[src/rtl/board_memory.sv]
// rtl/board_memory.sv - Othello board store with datapath/display read ports and live disc counts
// Self-initialises the walled board after reset, then serves 1-cycle reads and guarded writes.
module board_memory #(
  parameter int BOARD_DIM = 10,
  parameter int ADDR_W    = 7,
  parameter int CNT_W     = 7
) (
  input  logic              clock,
  input  logic              reset,
  input  logic [ADDR_W-1:0] addr_to_mem,
  input  logic [1:0]        data_to_mem,
  input  logic              wren,
  output logic [1:0]        data_get,
  input  logic [ADDR_W-1:0] disp_addr,
  output logic [1:0]        disp_data,
  output logic              ready,
  output logic [CNT_W-1:0]  black_count,
  output logic [CNT_W-1:0]  white_count
);

  localparam int CELLS = BOARD_DIM * BOARD_DIM;
  localparam logic [ADDR_W-1:0] DIM_A    = ADDR_W'(BOARD_DIM);
  localparam logic [ADDR_W-1:0] LAST_A   = ADDR_W'(BOARD_DIM - 1);
  localparam logic [ADDR_W-1:0] MID_A    = ADDR_W'(BOARD_DIM / 2);
  localparam logic [ADDR_W-1:0] LAST_PTR = ADDR_W'(CELLS - 1);
  localparam logic [ADDR_W:0]   CELLS_W  = (ADDR_W + 1)'(CELLS);

  localparam logic [1:0] C_NULL  = 2'b00;
  localparam logic [1:0] C_BLACK = 2'b01;
  localparam logic [1:0] C_WHITE = 2'b10;
  localparam logic [1:0] C_WALL  = 2'b11;

  typedef enum logic {S_INIT, S_READY} state_t;

  state_t            state_q;
  logic [ADDR_W-1:0] ptr_q;
  logic              ready_q;
  logic [1:0]        data_get_q;
  logic [1:0]        disp_data_q;
  logic [CNT_W-1:0]  black_q;
  logic [CNT_W-1:0]  white_q;
  logic [CNT_W-1:0]  black_d;
  logic [CNT_W-1:0]  white_d;

  logic [1:0]        cells_q [CELLS];

  logic              mem_we;
  logic [ADDR_W-1:0] mem_waddr;
  logic [1:0]        mem_wdata;
  logic [1:0]        cur_cell;
  logic [1:0]        disp_cell;
  logic              wr_ok;

  function automatic logic in_range(input logic [ADDR_W-1:0] a);
    return {1'b0, a} < CELLS_W;
  endfunction

  function automatic logic is_wall(input logic [ADDR_W-1:0] a);
    logic [ADDR_W-1:0] row;
    logic [ADDR_W-1:0] col;
    row = a / DIM_A;
    col = a % DIM_A;
    return (row == '0) || (row == LAST_A) || (col == '0) || (col == LAST_A);
  endfunction

  // Starting position: walls on the ring, two white on the diagonal, two black off it.
  function automatic logic [1:0] init_cell(input logic [ADDR_W-1:0] a);
    logic [ADDR_W-1:0] row;
    logic [ADDR_W-1:0] col;
    row = a / DIM_A;
    col = a % DIM_A;
    if (is_wall(a))
      return C_WALL;
    else if ((row == MID_A - 1'b1 && col == MID_A - 1'b1) || (row == MID_A && col == MID_A))
      return C_WHITE;
    else if ((row == MID_A - 1'b1 && col == MID_A) || (row == MID_A && col == MID_A - 1'b1))
      return C_BLACK;
    else
      return C_NULL;
  endfunction

  always_comb begin
    cur_cell  = C_WALL;
    disp_cell = C_WALL;
    if (in_range(addr_to_mem)) cur_cell  = cells_q[addr_to_mem];
    if (in_range(disp_addr))   disp_cell = cells_q[disp_addr];

    wr_ok = (state_q == S_READY) && wren && in_range(addr_to_mem) &&
            !is_wall(addr_to_mem) && (data_to_mem != C_WALL);

    mem_we    = 1'b0;
    mem_waddr = addr_to_mem;
    mem_wdata = data_to_mem;
    if (!reset) begin
      if (state_q == S_INIT) begin
        mem_we    = 1'b1;
        mem_waddr = ptr_q;
        mem_wdata = init_cell(ptr_q);
      end else if (wr_ok) begin
        mem_we = 1'b1;
      end
    end

    // Remove the old disc, add the new one; a same-colour write nets to zero.
    black_d = black_q;
    white_d = white_q;
    if (wr_ok) begin
      if (cur_cell == C_BLACK)    black_d = black_d - CNT_W'(1);
      if (cur_cell == C_WHITE)    white_d = white_d - CNT_W'(1);
      if (data_to_mem == C_BLACK) black_d = black_d + CNT_W'(1);
      if (data_to_mem == C_WHITE) white_d = white_d + CNT_W'(1);
    end
  end

  always_ff @(posedge clock) begin
    if (mem_we) cells_q[mem_waddr] <= mem_wdata;
  end

  always_ff @(posedge clock) begin
    if (reset) begin
      state_q     <= S_INIT;
      ptr_q       <= '0;
      ready_q     <= 1'b0;
      data_get_q  <= C_WALL;
      disp_data_q <= C_WALL;
      black_q     <= '0;
      white_q     <= '0;
    end else begin
      case (state_q)
        S_INIT: begin
          data_get_q  <= C_WALL;
          disp_data_q <= C_WALL;
          if (ptr_q == LAST_PTR) begin
            state_q <= S_READY;
            ready_q <= 1'b1;
            black_q <= CNT_W'(2);
            white_q <= CNT_W'(2);
          end else begin
            ptr_q <= ptr_q + 1'b1;
          end
        end
        S_READY: begin
          data_get_q  <= cur_cell;
          disp_data_q <= disp_cell;
          black_q     <= black_d;
          white_q     <= white_d;
        end
        default: state_q <= S_INIT;
      endcase
    end
  end

  assign data_get    = data_get_q;
  assign disp_data   = disp_data_q;
  assign ready       = ready_q;
  assign black_count = black_q;
  assign white_count = white_q;

endmodule

[config.mk]
export PLATFORM = ihp-sg13g2
export DESIGN_NAME = board_memory
export DESIGN_NICKNAME = d
export VERILOG_FILES = /design/src/rtl/board_memory.sv
export SDC_FILE = /design/constraint.sdc
export NUM_CORES = 1
export LEC_CHECK = 0
export BUFFER_PORTS_ARGS = -buffer_cell sg13g2_buf_4
export CAP_MARGIN = 10
export CORE_ASPECT_RATIO = 2
export CORE_UTILIZATION = 58
export CTS_BUF_LIST = sg13g2_buf_4
export DETAILED_ROUTE_END_ITERATION = 16
export PLACE_DENSITY_LB_ADDON = 0.2
export SLEW_MARGIN = 0
export SYNTH_ARGS = -nofsm -noshare
export SYNTH_HDL_FRONTEND = slang
export SYNTH_SLANG_ARGS = --single-unit
[constraint.sdc]
create_clock -name clock -period 1.9 [get_ports clock]
set_clock_uncertainty 0.15 [all_clocks]
set_input_delay 0.19 -clock clock [delete_from_list [all_inputs] [get_ports clock]]
set_output_delay 0.19 -clock clock [all_outputs]
set_load 0.02 [all_outputs]
Word-level counts from Yosys, hierarchy flattened:

Memories as Yosys holds them, arrays and structs flattened.
Index checks and enable logic that the tools add are counted.

* $add $sub $neg: 5
* multiply operators: 0
* divide/modulo/power cells: 4
* $lt $le $gt $ge: 2
* eq/ne operators: 16
* shift operators: 0
* mux-type cells: 29
* bitwise operators: 2
* reduce and logical (&&, ||, !) cells: 24

Operators by type and width (number)
* 7-bit two-way mux: 11
* 7-bit by 3-bit equality test with 1-bit output, second input constant: 4
* 7-bit by 4-bit equality test with 1-bit output, second input constant: 4
* 7-bit zero test: 4
* 7-bit one-hot mux with 2 select lines: 2
* 7-bit by 1-bit adder with 7-bit output, second input constant: 3
* 7-bit by 4-bit divider with 7-bit output, second input constant: 2
* 7-bit less-than comparator, second input constant: 2
* 7-bit by 4-bit remainder unit with 7-bit output, second input constant: 2
* 7-bit by 1-bit subtractor with 7-bit output, second input constant: 2
* 2-bit two-way mux: 6
* 1-bit logical AND: 8
* 1-bit logical OR: 8
* 1-bit two-way mux: 8
* 2-bit one-hot mux with 2 select lines: 2
* 7-bit equality test, second input constant: 1
* 2-bit AND reduction: 3
* 2-bit by 1-bit equality test with 1-bit output, second input constant: 2
* 2-bit equality test, second input constant: 2
* 2-bit by 1-bit inequality test with 1-bit output, second input constant: 2
* 2-bit inequality test, second input constant: 1
* 1-bit inverter: 2
* 1-bit zero test: 1

* register bits after elaboration: 27
* latch bits: 0
* RAM bits: 200
* ROM bits: 0
* input bits: 19
* output and inout port bits: 19
* logic and storage cells: 90
* memories kept: 1

Memories
* cells_q: depth 100, width 2, rd ports 2, clocked after Yosys merged registers in 0, wr ports 1, RTL line 45 `logic [1:0] cells_q [CELLS];`

Depth between registers and ports, before layout:

Gate-level depths: netlist of run 1.

* depth in word-level cells: 13
* mapped depth: 15
* gate-level depth less buffers: 9

Worst setup path after synthesis of run 1:

No wires, ideal clock.

* kind: input -> register
* from: input addr_to_mem[2]
* to: register white_q[5], in the netlist white_count[5]
* data arrival time: 1.664 ns
* data required time: 1.623 ns
* setup slack: -0.042 ns
* stages on the path: 13
* path buffers: 4
* cell sequence: buf_8 -> buf_4 -> mux4_1 -> mux2_1 -> a22oi_1 -> and4_1 -> a22oi_1 -> buf_2 -> or3_1 -> buf_8 -> mux2_2 -> or3_1 -> o21ai_1

* longest elaborated chain between the ends: 10
* elaborated cells on any way between the ends: 25
* those cells by class: add/sub: 1; div: 2; order compare: 1; eq/ne: 4; mux: 6; reduce/logical: 10; memory: 1

RTL lines
* from (decl): RTL line 10 `input logic [ADDR_W-1:0] addr_to_mem,`
* 7-bit by 4-bit divider with 7-bit output: RTL line 61 `row = a / DIM_A;`
* 7-bit by 4-bit equality test with 1-bit output / 7-bit zero test (equally long branches): RTL line 63 `return (row == '0) || (row == LAST_A) || (col == '0) || (col == LAST_A);`
* 1-bit logical OR (3 in a row): RTL line 63
* 1-bit zero test: RTL line 89 `!is_wall(addr_to_mem) && (data_to_mem != C_WALL);`
* 1-bit logical AND: RTL line 88 `wr_ok = (state_q == S_READY) && wren && in_range(addr_to_mem) &&`
* 1-bit logical AND: RTL line 89
* 2-bit by 1-bit inequality test with 1-bit output (no source line)
* 2-bit AND reduction (no source line)
* to (signal assigned): RTL line 146 `white_q <= white_d;`
* to (decl): RTL line 41 `logic [CNT_W-1:0] white_q;`

Parallel ways exist; a longest one is shown, timed or not. The select of a mux whose other input is x is not followed.
A chain may end at the register's enable or synchronous reset.

==> results of run 1 <==
## what timing repair did
item | 4_1_cts | 5_1_grt
cloned | 0 | 0
pin swaps | 14 | 27
hold buffers | 3 | 0
setup buffers | 8 | 22
hold endpoints to repair | 2 | 0
setup endpoints to repair | 216 | 161
gates resized for setup | 36 | 89
## how the worst max path moves through the flow
stage          cells past startpoint        endpoint           start  slack [ns]
6_report                          12  white_count[2]   cells_q[0][1]       -0.09
5_1_grt                           12  white_count[2]   cells_q[3][1]       -0.16
4_1_cts                           11  white_count[5]  cells_q[34][0]       -0.05
3_5_place_dp                      18  white_count[0]  addr_to_mem[2]       -0.96
3_3_place_gp                      15  white_count[0]  addr_to_mem[1]       -0.48
2_1_floorplan                     12  white_count[5]  addr_to_mem[1]       -0.02
## registers in the layout, summed over array words and instances (netlist names)
| signal | cells |
|---|---|
| disp_data | 2 |
| state_q | 1 |
| data_get | 2 |
| cells_q | 200 |
| ptr_q | 7 |
| black_count | 7 |
| ready | 1 |
| white_count | 7 |
## cell type report
cell class / count / share of cell area (%)
multi-input cells: 845 / 39.9
tie cells: 227 / 5.10
inverters: 22 / 0.410
clock buffers: 49 / 2.20
repair buffers: 497 / 17.4
clock inverters: 21 / 0.444
flip-flops and latches: 227 / 34.6
## placed cells by master, fill, tap and decap left out, types with 50 or more instances in the layout
cell type / n
sg13g2_buf_8: 50
sg13g2_buf_1: 262
sg13g2_mux2_1: 185
sg13g2_buf_2: 90
sg13g2_dfrbpq_1: 205
sg13g2_nand3_1: 88
sg13g2_a21o_1: 80
sg13g2_mux4_1: 99
sg13g2_buf_4: 130
sg13g2_nor2_1: 69
sg13g2_tiehi: 227
## power breakdown
group          switching [mW]  internal, mW
sequential              0.235          7.05
combinational           0.799          1.02
clock                    1.26          1.00
## worst max-delay path, delay by kind of cell (launching register included)
| family | cells | cell delay, ns |
|---|---|---|
| AO/OA/AOI/OAI | 4 | 0.48 |
| buffers and inverters | 3 | 0.32 |
| flip-flops | 1 | 0.23 |
| multiplexers | 1 | 0.12 |
| AND/OR/NAND/NOR | 4 | 0.53 |
## cell families after synthesis
logic type,synth area share (%)
AOI/OAI and AO/OA,7.75
xor gates and xnor gates,0.845
buffers and inverters,7.45
DFF,43.2
muxes,27.9
other,0.0282
and+or+nand+nor,12.9
## routing by layer
metal	track usage [%]	up-vias	share of wire, %
Metal5	0	-	0.10
Metal4	3.22	11	13
Metal3	16.1	768	34
Metal2	37.7	5949	53
Metal1	-	5899	-
## metrics by stage
| stage | cell area [um^2] | hold slack (ns) |
|---|---|---|
| after global routing | 32300 | 0.00674 |
| final | 32300 | 0.0499 |
| after global placement | 30400 | 0.132 |
| after detailed placement | 30400 | 0.136 |
| after CTS | 31500 | 0.0182 |
| after floorplan | 27400 | 0.124 |
==> run summary, run 1 <==
The flow ran to the end, but the final reports show violations. The checks that failed: negative setup slack. The final wirelength is 63900 um. The number of max-fanout violations in the final report is 0. The synthesized area is 0.0258 mm^2.

The reg-to-reg endpoint is white_count[2]. The number of synthesized register bits came out at 227. Dividing total power by cell area gives a power density of 352 mW/mm^2.

The total negative slack is -0.310 ns. The first detailed-routing pass took 5 iterations. The largest individual stage delay along the critical path comes from the cell sg13g2_dfrbpq_1.

The number of slew-limit violations in the final report is 0. The I/O pin total is 38. The final worst-path cycle share came out at 105%. The synthesized design devotes to its leading area cell type 43.2% of total area.

The commonest cells after synthesis are 227 x sg13g2_dfrbpq_1, 187 x sg13g2_mux2_1, 99 x sg13g2_mux4_1. The share of the core filled with cells came out at 73.8%. In this run the most critical hold path is launched from reset. The number of setup violations in the final report came out at 11. In this run the critical register-to-register path is launched from cells_q[0][1]. The critical path is of the reg -> reg type. The number of nets in the final layout came out at 1883.

The signal on the critical path passes through mux2_1 -> nor3_1 -> or3_1 -> a221oi_1 -> buf_2 -> a221oi_1 -> buf_2 -> buf_2 -> nor4_2 -> a22oi_1 -> or3_1 -> o21ai_1. After layout, the minimum clock period comes to 1.99 ns. The floorplan has 78 rows. The routed wire length on Metal4 came out at 8120 um. The number of clock buffers inserted by TritonCTS is 44. The number of buffers added on ports is 37. The worst pin sits at a relative slew slack of 84.3%. The post-synthesis cell type count is 41.

The final worst slack is -0.0881 ns. The number of DRC violations after detailed-routing iteration 0 came out at 1223. Counting along the longest clock path gives a buffer depth of 3. In this run the register-to-register setup slack is -0.09 ns.

The maximum number of pins on one net before global-route repair is 9. The synthesis-to-layout area growth is 25.4%. The weighted congestion reported at the end of routability-driven placement is 0.516. The post-detailed-placement half-perimeter wirelength came out at 51300 um. The leakage power of the design is 940 nW. The worst hold path terminates at white_count[1].

The number of antenna-violating nets in the routed design is 0. The number of well-tap cells placed is 0. Data on the critical path arrives at its endpoint at 2.11 ns.

The number of max-cap violations came out at 0. The detailed router placed 12600 vias in this run. After clock tree synthesis, the clock-pin slew on the worst setup and hold paths is 0.05 ns. The number of sinks on the clock net is 227. The top cell type by total area after synthesis is sg13g2_dfrbpq_1. The number of placed instances, taps included is 1787. The synthesized netlist cell count is 1237. At the placement stage, the worst setup path has a slack of -0.961 ns. The ratio of cells with drive above 1 in the final layout is 19.4%. The worst setup path is captured at a flop.

In the final layout, flip-flops and latches occupy 0.0112 mm^2. The global router's overall resource usage is 13.6%. The hold violation count in the final report came out at 0. The wire length of the first global-routing pass came out at 91900 um. The die span in x came out at 184 um.

The number of warnings reported in the yosys synthesis log is 1. The number of global-route vias before repair is 11800. The DRC violations left came out at 0. The area taken by multi-input logic gates came out at 0.0129 mm^2.

The post-route non-filler standard cell count came out at 1888. The floorplan step defined a die boundary enclosing 0.0613 mm^2. The total inserted antenna cells is 0. Counting stages on the worst path, the most repeated cell is sg13g2_buf_2. The Metal3 wire length came out at 21600 um.

The min-delay analysis places its worst path in the category in -> reg. In the synthesized netlist the dominant register cell turns out to be sg13g2_dfrbpq_1. Measured in cells, the most critical reg-to-reg path has a length of 12.

The CTS root buffer is sg13g2_buf_4. The slew at the pin closest to its max-slew limit is 0.394 ns. The effective utilization at floorplan is 58.9%. The area of the core came out at 0.0437 mm^2. A synthesized cell averages 20.8 um^2. The worst-case IR drop observed on VDD is 7.17 mV. Sorting the synthesized cells by area gives the leading types as sg13g2_dfrbpq_1 43%, sg13g2_mux4_1 15%, sg13g2_mux2_1 13%. Based on the critical path, the design can be clocked at up to 503 MHz. Yosys instantiated no cell more often than sg13g2_dfrbpq_1. The hold-critical path depth came out at 3. The final routed wire length divided by cell count came out at 33.9 um. TritonCTS built the clock tree. The post-layout total power is 11.4 mW. Setup repair after global routing could not meet its margin everywhere. The biggest cell delay along the critical path came out at 0.23 ns.

The die span in y is 333 um. The clock latency of the later-clocked register in the worst-skew pair came out at 0.42 ns. The number of antenna violations at the first check in global routing came out at 0. After detailed routing, the number of vias per cell comes to 6.69. The fill cell total of the finished layout came out at 1865.

Sequential elements use 43.2% of the synthesized area. The data required time of the worst path is 2.02 ns. The number of levels in the clock H-tree is 3. For this run the aggregate overflow at the end of global routing stands at 0. The critical-path maximum fanout is 3. The length of routed wiring on Metal2 is 34200 um. STA classifies the critical path startpoint as a flop.
No activity file was read; power rests on OpenSTA's default activity.
==> run 2: changes to the inputs <==
--- a/config.mk
+++ b/config.mk
@@ -8,8 +8,8 @@
 export BUFFER_PORTS_ARGS = -buffer_cell sg13g2_buf_4
 export CAP_MARGIN = 10
 export CORE_ASPECT_RATIO = 2
-export CORE_UTILIZATION = 58
-export CTS_BUF_LIST = sg13g2_buf_4
+export CORE_UTILIZATION = 57
+export CTS_BUF_LIST = sg13g2_buf_4 sg13g2_buf_8 sg13g2_buf_16
 export DETAILED_ROUTE_END_ITERATION = 16
 export PLACE_DENSITY_LB_ADDON = 0.2
 export SLEW_MARGIN = 0
==> run summary, run 2 (synthesis results as in run 1) <==
The die span in x is 185 um (was 184 um). The synthesis-to-layout area growth is 31.8% (was 25.4%). The worst path arrival time came out at 2.10 ns (was 2.11 ns).

The largest register by flop count was cells_q (unchanged). The hold-critical path depth is 3 (unchanged). The slew at the pin closest to its max-slew limit is 0.406 ns (was 0.394 ns). The critical path's top delay family is compound AO/OA/AOI/OAI gates (was simple AND/OR/NAND/NOR gates). The number of global-route vias before repair came out at 11900 (was 11800). The critical-path maximum fanout came out at 3 (unchanged). The number of DRC violations after detailed-routing iteration 0 came out at 1219 (was 1223). The weighted congestion reported at the end of routability-driven placement was 0.557 (was 0.516). The clock latency of the later-clocked register in the worst-skew pair is 0.26 ns (was 0.42 ns). The post-detailed-placement half-perimeter wirelength is 52600 um (was 51300 um). The start of the worst register-to-register path is cells_q[70][1] (was cells_q[0][1]).

The area of the core came out at 0.0447 mm^2 (was 0.0437 mm^2). Violated checks: negative setup slack (unchanged). The post-route non-filler standard cell count was 1910 (was 1888). The global router's overall resource usage came out at 13.9% (was 13.6%). The area taken by multi-input logic gates is 0.0129 mm^2 (unchanged). The effective utilization at floorplan is 57.6% (was 58.9%).

The detailed-route via count came out at 12800 (was 12600). The startpoint kind of the worst setup timing path was a flop (unchanged). The data required time of the worst path was 1.87 ns (was 2.02 ns). The number of slew-limit violations in the final report is 0 (unchanged). The class of the worst hold path is in -> reg (unchanged). The clock transition at the registers of the reported paths came out at 0.03 ns (was 0.05 ns). The worst slew margin relative to its limit came out at 83.8% (was 84.3%). The most common cell after layout, fill and taps aside is sg13g2_buf_1 (unchanged). The number of max-cap violations was 0 (unchanged). The final worst slack is -0.229 ns (was -0.0881 ns).

The CTS tree is done (unchanged). The setup slack of the most critical reg-to-reg path is -0.23 ns (was -0.09 ns). The end point of the most critical hold path is disp_data[0] (was white_count[1]). The number of sinks on the clock net was 227 (unchanged). The maximum clock rate came out at 470 MHz (was 503 MHz).

The final wirelength was 66000 um (was 63900 um). The number of well-tap cells placed came to 0 (unchanged). The number of detailed-routing iterations run before antenna repair came out at 5 (unchanged). The flip-flop count of the largest register after layout was 200 (unchanged).

The number of clock buffers inserted by TritonCTS came out at 38 (was 44). The area of the die is 0.0622 mm^2 (was 0.0613 mm^2). The number of levels in the clock H-tree is 3 (unchanged). The smallest hold slack came out at 0.0578 ns (was 0.0499 ns).

The number of core rows came out at 79 (was 78). Unrepaired setup endpoints after global routing: yes (unchanged). The die span in y came out at 336 um (was 333 um). The number of max-fanout violations in the final report is 0 (unchanged).

The reg-to-reg endpoint is white_count[1] (was white_count[2]). The shortest clock period the worst path allows after layout came out at 2.13 ns (was 1.99 ns). The final worst-path cycle share is 112% (was 105%). The final routed wire length divided by cell count came out at 34.6 um (was 33.9 um). The worst reg2reg path depth came out at 10 (was 12). The power density normalized to cell area is 410 mW/mm^2 (was 352 mW/mm^2). The I/O pin total is 38 (unchanged). The leftover overflow at the end of global routing is 0 (unchanged). The leakage power of the design is 953 nW (was 940 nW). The number of buffers added on ports is 37 (unchanged). The maximum number of pins on one net before global-route repair is 9 (unchanged).

The fill cell total of the finished layout was 1793 (was 1865). Worst path cell trace: mux4_1 -> a22oi_1 -> and4_1 -> a221oi_1 -> a221oi_1 -> buf_4 -> nor4_2 -> a22oi_1 -> xnor2_1 -> a221oi_1 (was mux2_1 -> nor3_1 -> or3_1 -> a221oi_1 -> buf_2 -> a221oi_1 -> buf_2 -> buf_2 -> nor4_2 -> a22oi_1 -> or3_1 -> o21ai_1). Highest-count cells in the layout ignoring fill and taps: 319 x sg13g2_buf_1, 227 x sg13g2_tiehi, 216 x sg13g2_dfrbpq_1, 186 x sg13g2_mux2_1, 99 x sg13g2_mux4_1 (was 262 x sg13g2_buf_1, 227 x sg13g2_tiehi, 205 x sg13g2_dfrbpq_1, 185 x sg13g2_mux2_1, 130 x sg13g2_buf_4). The ratio of cells with drive above 1 in the final layout was 17.3% (was 19.4%). Run status: finished with violations (unchanged). The pre-CTS setup slack came to -0.488 ns (was -0.961 ns).

The number of placed instances, taps included came out at 1834 (was 1787). The number of antenna violations at the first check in global routing came out at 0 (unchanged). The worst path buffer plus inverter count came out at 1 (was 3). The hold violation count in the final report was 0 (unchanged). The startpoint-to-endpoint class of the critical path is reg -> reg (unchanged). The number of setup violations in the final report came out at 152 (was 11). The number of antenna-violating nets in the routed design is 0 (unchanged). The most repeated library cell on the critical path is sg13g2_a221oi_1 (was sg13g2_buf_2). The DRC violations left is 0 (unchanged). The biggest cell delay along the critical path is 0.24 ns (was 0.23 ns). The critical path's slowest cell was sg13g2_a221oi_1 (was sg13g2_dfrbpq_1). The start point of the worst hold path is disp_addr[6] (was reset). The wire length of the first global-routing pass is 94500 um (was 91900 um). The total inserted antenna cells came out at 0 (unchanged). The largest buffer count on any clock path came out at 3 (unchanged). The maximum VDD drop came out at 15.0 mV (was 7.17 mV).

The CTS root buffer is sg13g2_buf_16 (was sg13g2_buf_4). The register cell area after layout was 0.0111 mm^2 (was 0.0112 mm^2). The number of nets in the final layout came out at 1927 (was 1883). The via density per instance came out at 6.69 (about the same). The endpoint kind of the worst setup timing path is a flop (unchanged).
## run 2: worst max path at each step
stage,start,end,slack (ns),cells past startpoint
6_report,cells_q[70][1],white_count[1],-0.23,10
5_1_grt,cells_q[70][1],white_count[4],-0.34,10
4_1_cts,cells_q[3][1],white_count[4],-0.25,10
3_5_place_dp,addr_to_mem[2],white_count[4],-0.49,12
3_3_place_gp,addr_to_mem[2],white_count[4],-0.48,11
2_1_floorplan,addr_to_mem[1],white_count[5],-0.02,12
## run 2: report_power, final
group / switching (mW) / total (mW) / internal (mW)
registers: 0.207 / 7.29 / 7.08
logic: 0.859 / 1.90 / 1.04
clock network: 1.53 / 4.75 / 3.21
## run 2: timing repair
item	CTS	global route
gates resized for setup	26	74
hold buffers	0	0
setup buffers	7	30
pin swaps	20	27
endpoints found under the setup margin	199	202
## run 2: worst min-delay path, delay by kind of cell
kind                   cells  cell delay, ns
and+or+nand+nor            1            0.07
AOI/OAI and AO/OA          1            0.07
buffers and inverters      1            0.08
## run 2: area by class of cell
type | instances | area share, %
clock buffers | 42 | 5.61
tie cells | 227 | 4.85
flip-flops and latches | 227 | 32.8
repair buffers | 547 | 18.4
multi-input cells | 845 | 37.9
inverters | 22 | 0.412
## run 2: per-stage QoR
step | area (um^2) | TNS (ns) | util [%] | power [mW]
floorplan | 27400 | -0.0165 | - | 8.42
global placement | 31000 | -66.94 | 69.4 | 9.04
detailed placement | 31000 | -71.69 | 69.4 | 9.10
CTS | 33100 | -2.10 | 74.1 | 13.8
global route | 34000 | -12.13 | 75.9 | 14.2
finish | 34000 | -7.78 | 75.9 | 13.9
## run 2: metal layers
layer   GRT usage, %  wire (um)  up-vias
Metal5             0         45        -
Metal4          3.00       9390       12
Metal3          15.4      20900      870
Metal2          40.1      35700     5897
Metal1             -          -     5994
==> run 3: changes to the inputs <==
--- a/config.mk
+++ b/config.mk
@@ -12,6 +12,7 @@
 export CTS_BUF_LIST = sg13g2_buf_4 sg13g2_buf_8 sg13g2_buf_16
 export DETAILED_ROUTE_END_ITERATION = 16
 export PLACE_DENSITY_LB_ADDON = 0.2
+export SKIP_LAST_GASP = 1
 export SLEW_MARGIN = 0
 export SYNTH_ARGS = -nofsm -noshare
 export SYNTH_HDL_FRONTEND = slang
==> run summary, run 3 (synthesis results as in run 1) <==
The number of nets in the final layout came out at 1927 (unchanged). The startpoint kind of the worst setup timing path is a flop (unchanged). The number of DRC violations after detailed-routing iteration 0 is 1171 (was 1219). The clock latency of the later-clocked register in the worst-skew pair came out at 0.26 ns (about the same).

The final wirelength is 66100 um (was 66000 um). The global router's overall resource usage is 13.9% (about the same). The class of the worst hold path is in -> reg (unchanged). The clock power share came out at 34.1% (about the same). The weighted congestion reported at the end of routability-driven placement is 0.557 (unchanged).

The internal portion of total power is 11.3 mW (about the same). The post-layout total power is 13.9 mW (about the same). The final routed wire length divided by cell count is 34.6 um (about the same).

The highest metal layer used by the detailed router is Metal5 (unchanged). The wire length of the first global-routing pass came out at 94500 um (about the same). The area of all placed cells without fillers was 0.0339 mm^2 (was 0.0340 mm^2). The most common cell after layout, fill and taps aside is sg13g2_buf_1 (unchanged).

The effective utilization at floorplan is 57.6% (unchanged). The number of antenna-violating nets in the routed design is 0 (unchanged). The pre-CTS setup slack came out at -0.488 ns (unchanged).

The DRC violations left came out at 0 (unchanged). The data required time of the worst path came out at 1.89 ns (was 1.87 ns). The net load switching power came to 2.60 mW (about the same). The critical path's slowest cell is sg13g2_a221oi_1 (unchanged). Violated checks: negative setup slack (unchanged). The sequential share of power came out at 52.3% (about the same). The instance area after placement was 0.0310 mm^2 (unchanged).

The biggest cell delay along the critical path was 0.24 ns (about the same). The count of hold buffers inserted by post-cts repair is 0 (unchanged). The maximum clock rate is 468 MHz (was 470 MHz).

Unrepaired setup endpoints after global routing: yes (unchanged). The smallest hold slack came out at 0.0546 ns (was 0.0578 ns). The leftover overflow at the end of global routing was 0 (unchanged). The final worst-path cycle share is 112% (about the same). The critical-path maximum fanout is 3 (unchanged). The number of max-fanout violations in the final report came to 0 (unchanged).

The endpoint kind of the worst setup timing path was a flop (unchanged). The area of the core is 0.0447 mm^2 (unchanged). The total inserted antenna cells is 0 (unchanged).

The die span in x is 185 um (unchanged). The number of slew-limit violations in the final report came out at 0 (unchanged). The startpoint-to-endpoint class of the critical path is reg -> reg (unchanged).

The maximum VDD drop is 15.1 mV (was 15.0 mV). The I/O pin total is 38 (unchanged). The area of the die is 0.0622 mm^2 (unchanged). The number of clock buffers inserted by TritonCTS was 38 (unchanged). The maximum number of pins on one net before global-route repair came out at 9 (unchanged).

The switching share of power came out at 18.6% (was 18.7%). The slew at the pin closest to its max-slew limit is 0.412 ns (was 0.406 ns). The number of levels in the clock H-tree is 3 (unchanged). The proportion of power drawn by combinational gates is 13.6% (about the same). The number of buffers added on ports came out at 37 (unchanged). The length of routed wiring on Metal2 came to 35500 um (was 35700 um). The largest buffer count on any clock path came to 3 (unchanged). The routed wire length on Metal4 is 9630 um (was 9390 um).

The number of max-cap violations came out at 0 (unchanged). The via density per instance came to 6.67 (was 6.69). The ratio of cells with drive above 1 in the final layout is 17.1% (was 17.3%). The flip-flop count of the largest register after layout is 200 (unchanged). The number of detailed-routing iterations run before antenna repair is 5 (unchanged). The largest register by flop count is cells_q (unchanged). Worst path cell trace: mux4_1 -> a22oi_1 -> and4_1 -> a221oi_1 -> a221oi_1 -> buf_4 -> nor4_2 -> a22oi_1 -> a21o_1 -> a21o_1 (was mux4_1 -> a22oi_1 -> and4_1 -> a221oi_1 -> a221oi_1 -> buf_4 -> nor4_2 -> a22oi_1 -> xnor2_1 -> a221oi_1). The shortest clock period the worst path allows after layout came out at 2.14 ns (was 2.13 ns).

Run status: finished with violations (unchanged). The number of global-route vias before repair is 11900 (about the same). The leakage power of the design is 954 nW (was 953 nW). The clock transition at the registers of the reported paths is 0.02 ns (was 0.03 ns). The die span in y came out at 336 um (unchanged). The number of sinks on the clock net was 227 (unchanged). The post-detailed-placement half-perimeter wirelength was 52600 um (unchanged). The synthesis-to-layout area growth is 31.8% (about the same). Highest-count cells in the layout ignoring fill and taps: 321 x sg13g2_buf_1, 227 x sg13g2_tiehi, 219 x sg13g2_dfrbpq_1, 186 x sg13g2_mux2_1, 99 x sg13g2_mux4_1 (was 319 x sg13g2_buf_1, 227 x sg13g2_tiehi, 216 x sg13g2_dfrbpq_1, 186 x sg13g2_mux2_1, 99 x sg13g2_mux4_1).

The worst slew margin relative to its limit came out at 83.6% (was 83.8%). The number of antenna violations at the first check in global routing is 0 (unchanged). The worst path arrival time came to 2.13 ns (was 2.10 ns). The CTS root buffer is sg13g2_buf_16 (unchanged). The power density normalized to cell area was 410 mW/mm^2 (about the same). The detailed-route via count is 12700 (was 12800). The final worst slack came out at -0.236 ns (was -0.229 ns). The number of core rows is 79 (unchanged). The number of well-tap cells placed came out at 0 (unchanged). The Metal3 wire length is 21000 um (was 20900 um). The hold violation count in the final report came to 0 (unchanged).

The CTS tree is done (unchanged). The number of setup violations in the final report came to 137 (was 152).
run 3: cell count changes in the layout (fill, tap and decap cells not counted):
cell,change
sg13g2_buf_1,+2
sg13g2_buf_2,-1
sg13g2_buf_4,-1
sg13g2_dfrbpq_1,+3
sg13g2_dfrbpq_2,-3
sg13g2_nand2_1,+1
sg13g2_nand2_2,-1
sg13g2_nand2b_1,-1
sg13g2_nand2b_2,+1
sg13g2_nor2_1,-1
sg13g2_nor2_2,+1
run 3: timing repair:
action                                  in CTS  in global routing
resized for setup                           26                 71
endpoints found under the setup margin     199                202
pin swaps                                   19                 27
setup buffers                                7                 30
gates cloned                                 0                  0
run 3: metrics by stage:
stage          utilization (%)  std cells  setup TNS [ns]
5_1_grt                   75.9       1910          -12.17
6_report                  75.9       1910           -6.82
3_3_place_gp              69.4       1834          -66.94
2_1_floorplan                -       1463         -0.0165
4_1_cts                   74.1       1882           -2.11
3_5_place_dp              69.4       1834          -71.69
run 3: layout make-up:
cell class                 count  area, um^2
tie                          227        1650
timing repair buffer         547        6230
multi-input combinational    845       12900
clock buffer                  42        1910
fill                        1793       10800
sequential                   227       11100
inverter                      22         140
run 3: per-layer routing:
layer   track usage, %  vias to the layer above
Metal5               0                        -
Metal2            40.0                     5868
Metal1               -                     5998
Metal4            3.03                       17
Metal3            15.4                      860
run 3: final timing paths:
check | startpoint | end | slack, ns | depth (start not counted)
setup / recovery | cells_q[68][1] | white_count[4] | -0.24 | 10
setup reg to reg | cells_q[68][1] | white_count[4] | -0.24 | 10
hold / removal | disp_addr[6] | disp_data[0] | 0.05 | 3
hold reg to reg | cells_q[96][1] | cells_q[96][1] | 0.15 | 1
run 3: power by group through the flow:
stage | Clock [mW] | Combinational, mW | Sequential (mW)
6_report | 4.75 | 1.90 | 7.28
5_1_grt | 4.91 | 2.01 | 7.31
3_5_place_dp | 0 | 1.78 | 7.32
2_1_floorplan | 0 | 1.15 | 7.27
4_1_cts | 4.74 | 1.81 | 7.27
3_3_place_gp | 0 | 1.74 | 7.30
run 3: critical path, delay by kind of cell, from the launching register on:
family          cells  cell delay [ns]
simple gates        2             0.33
flops               1             0.19
buf+inv             1             0.12
mux                 1             0.21
compound gates      6             1.03
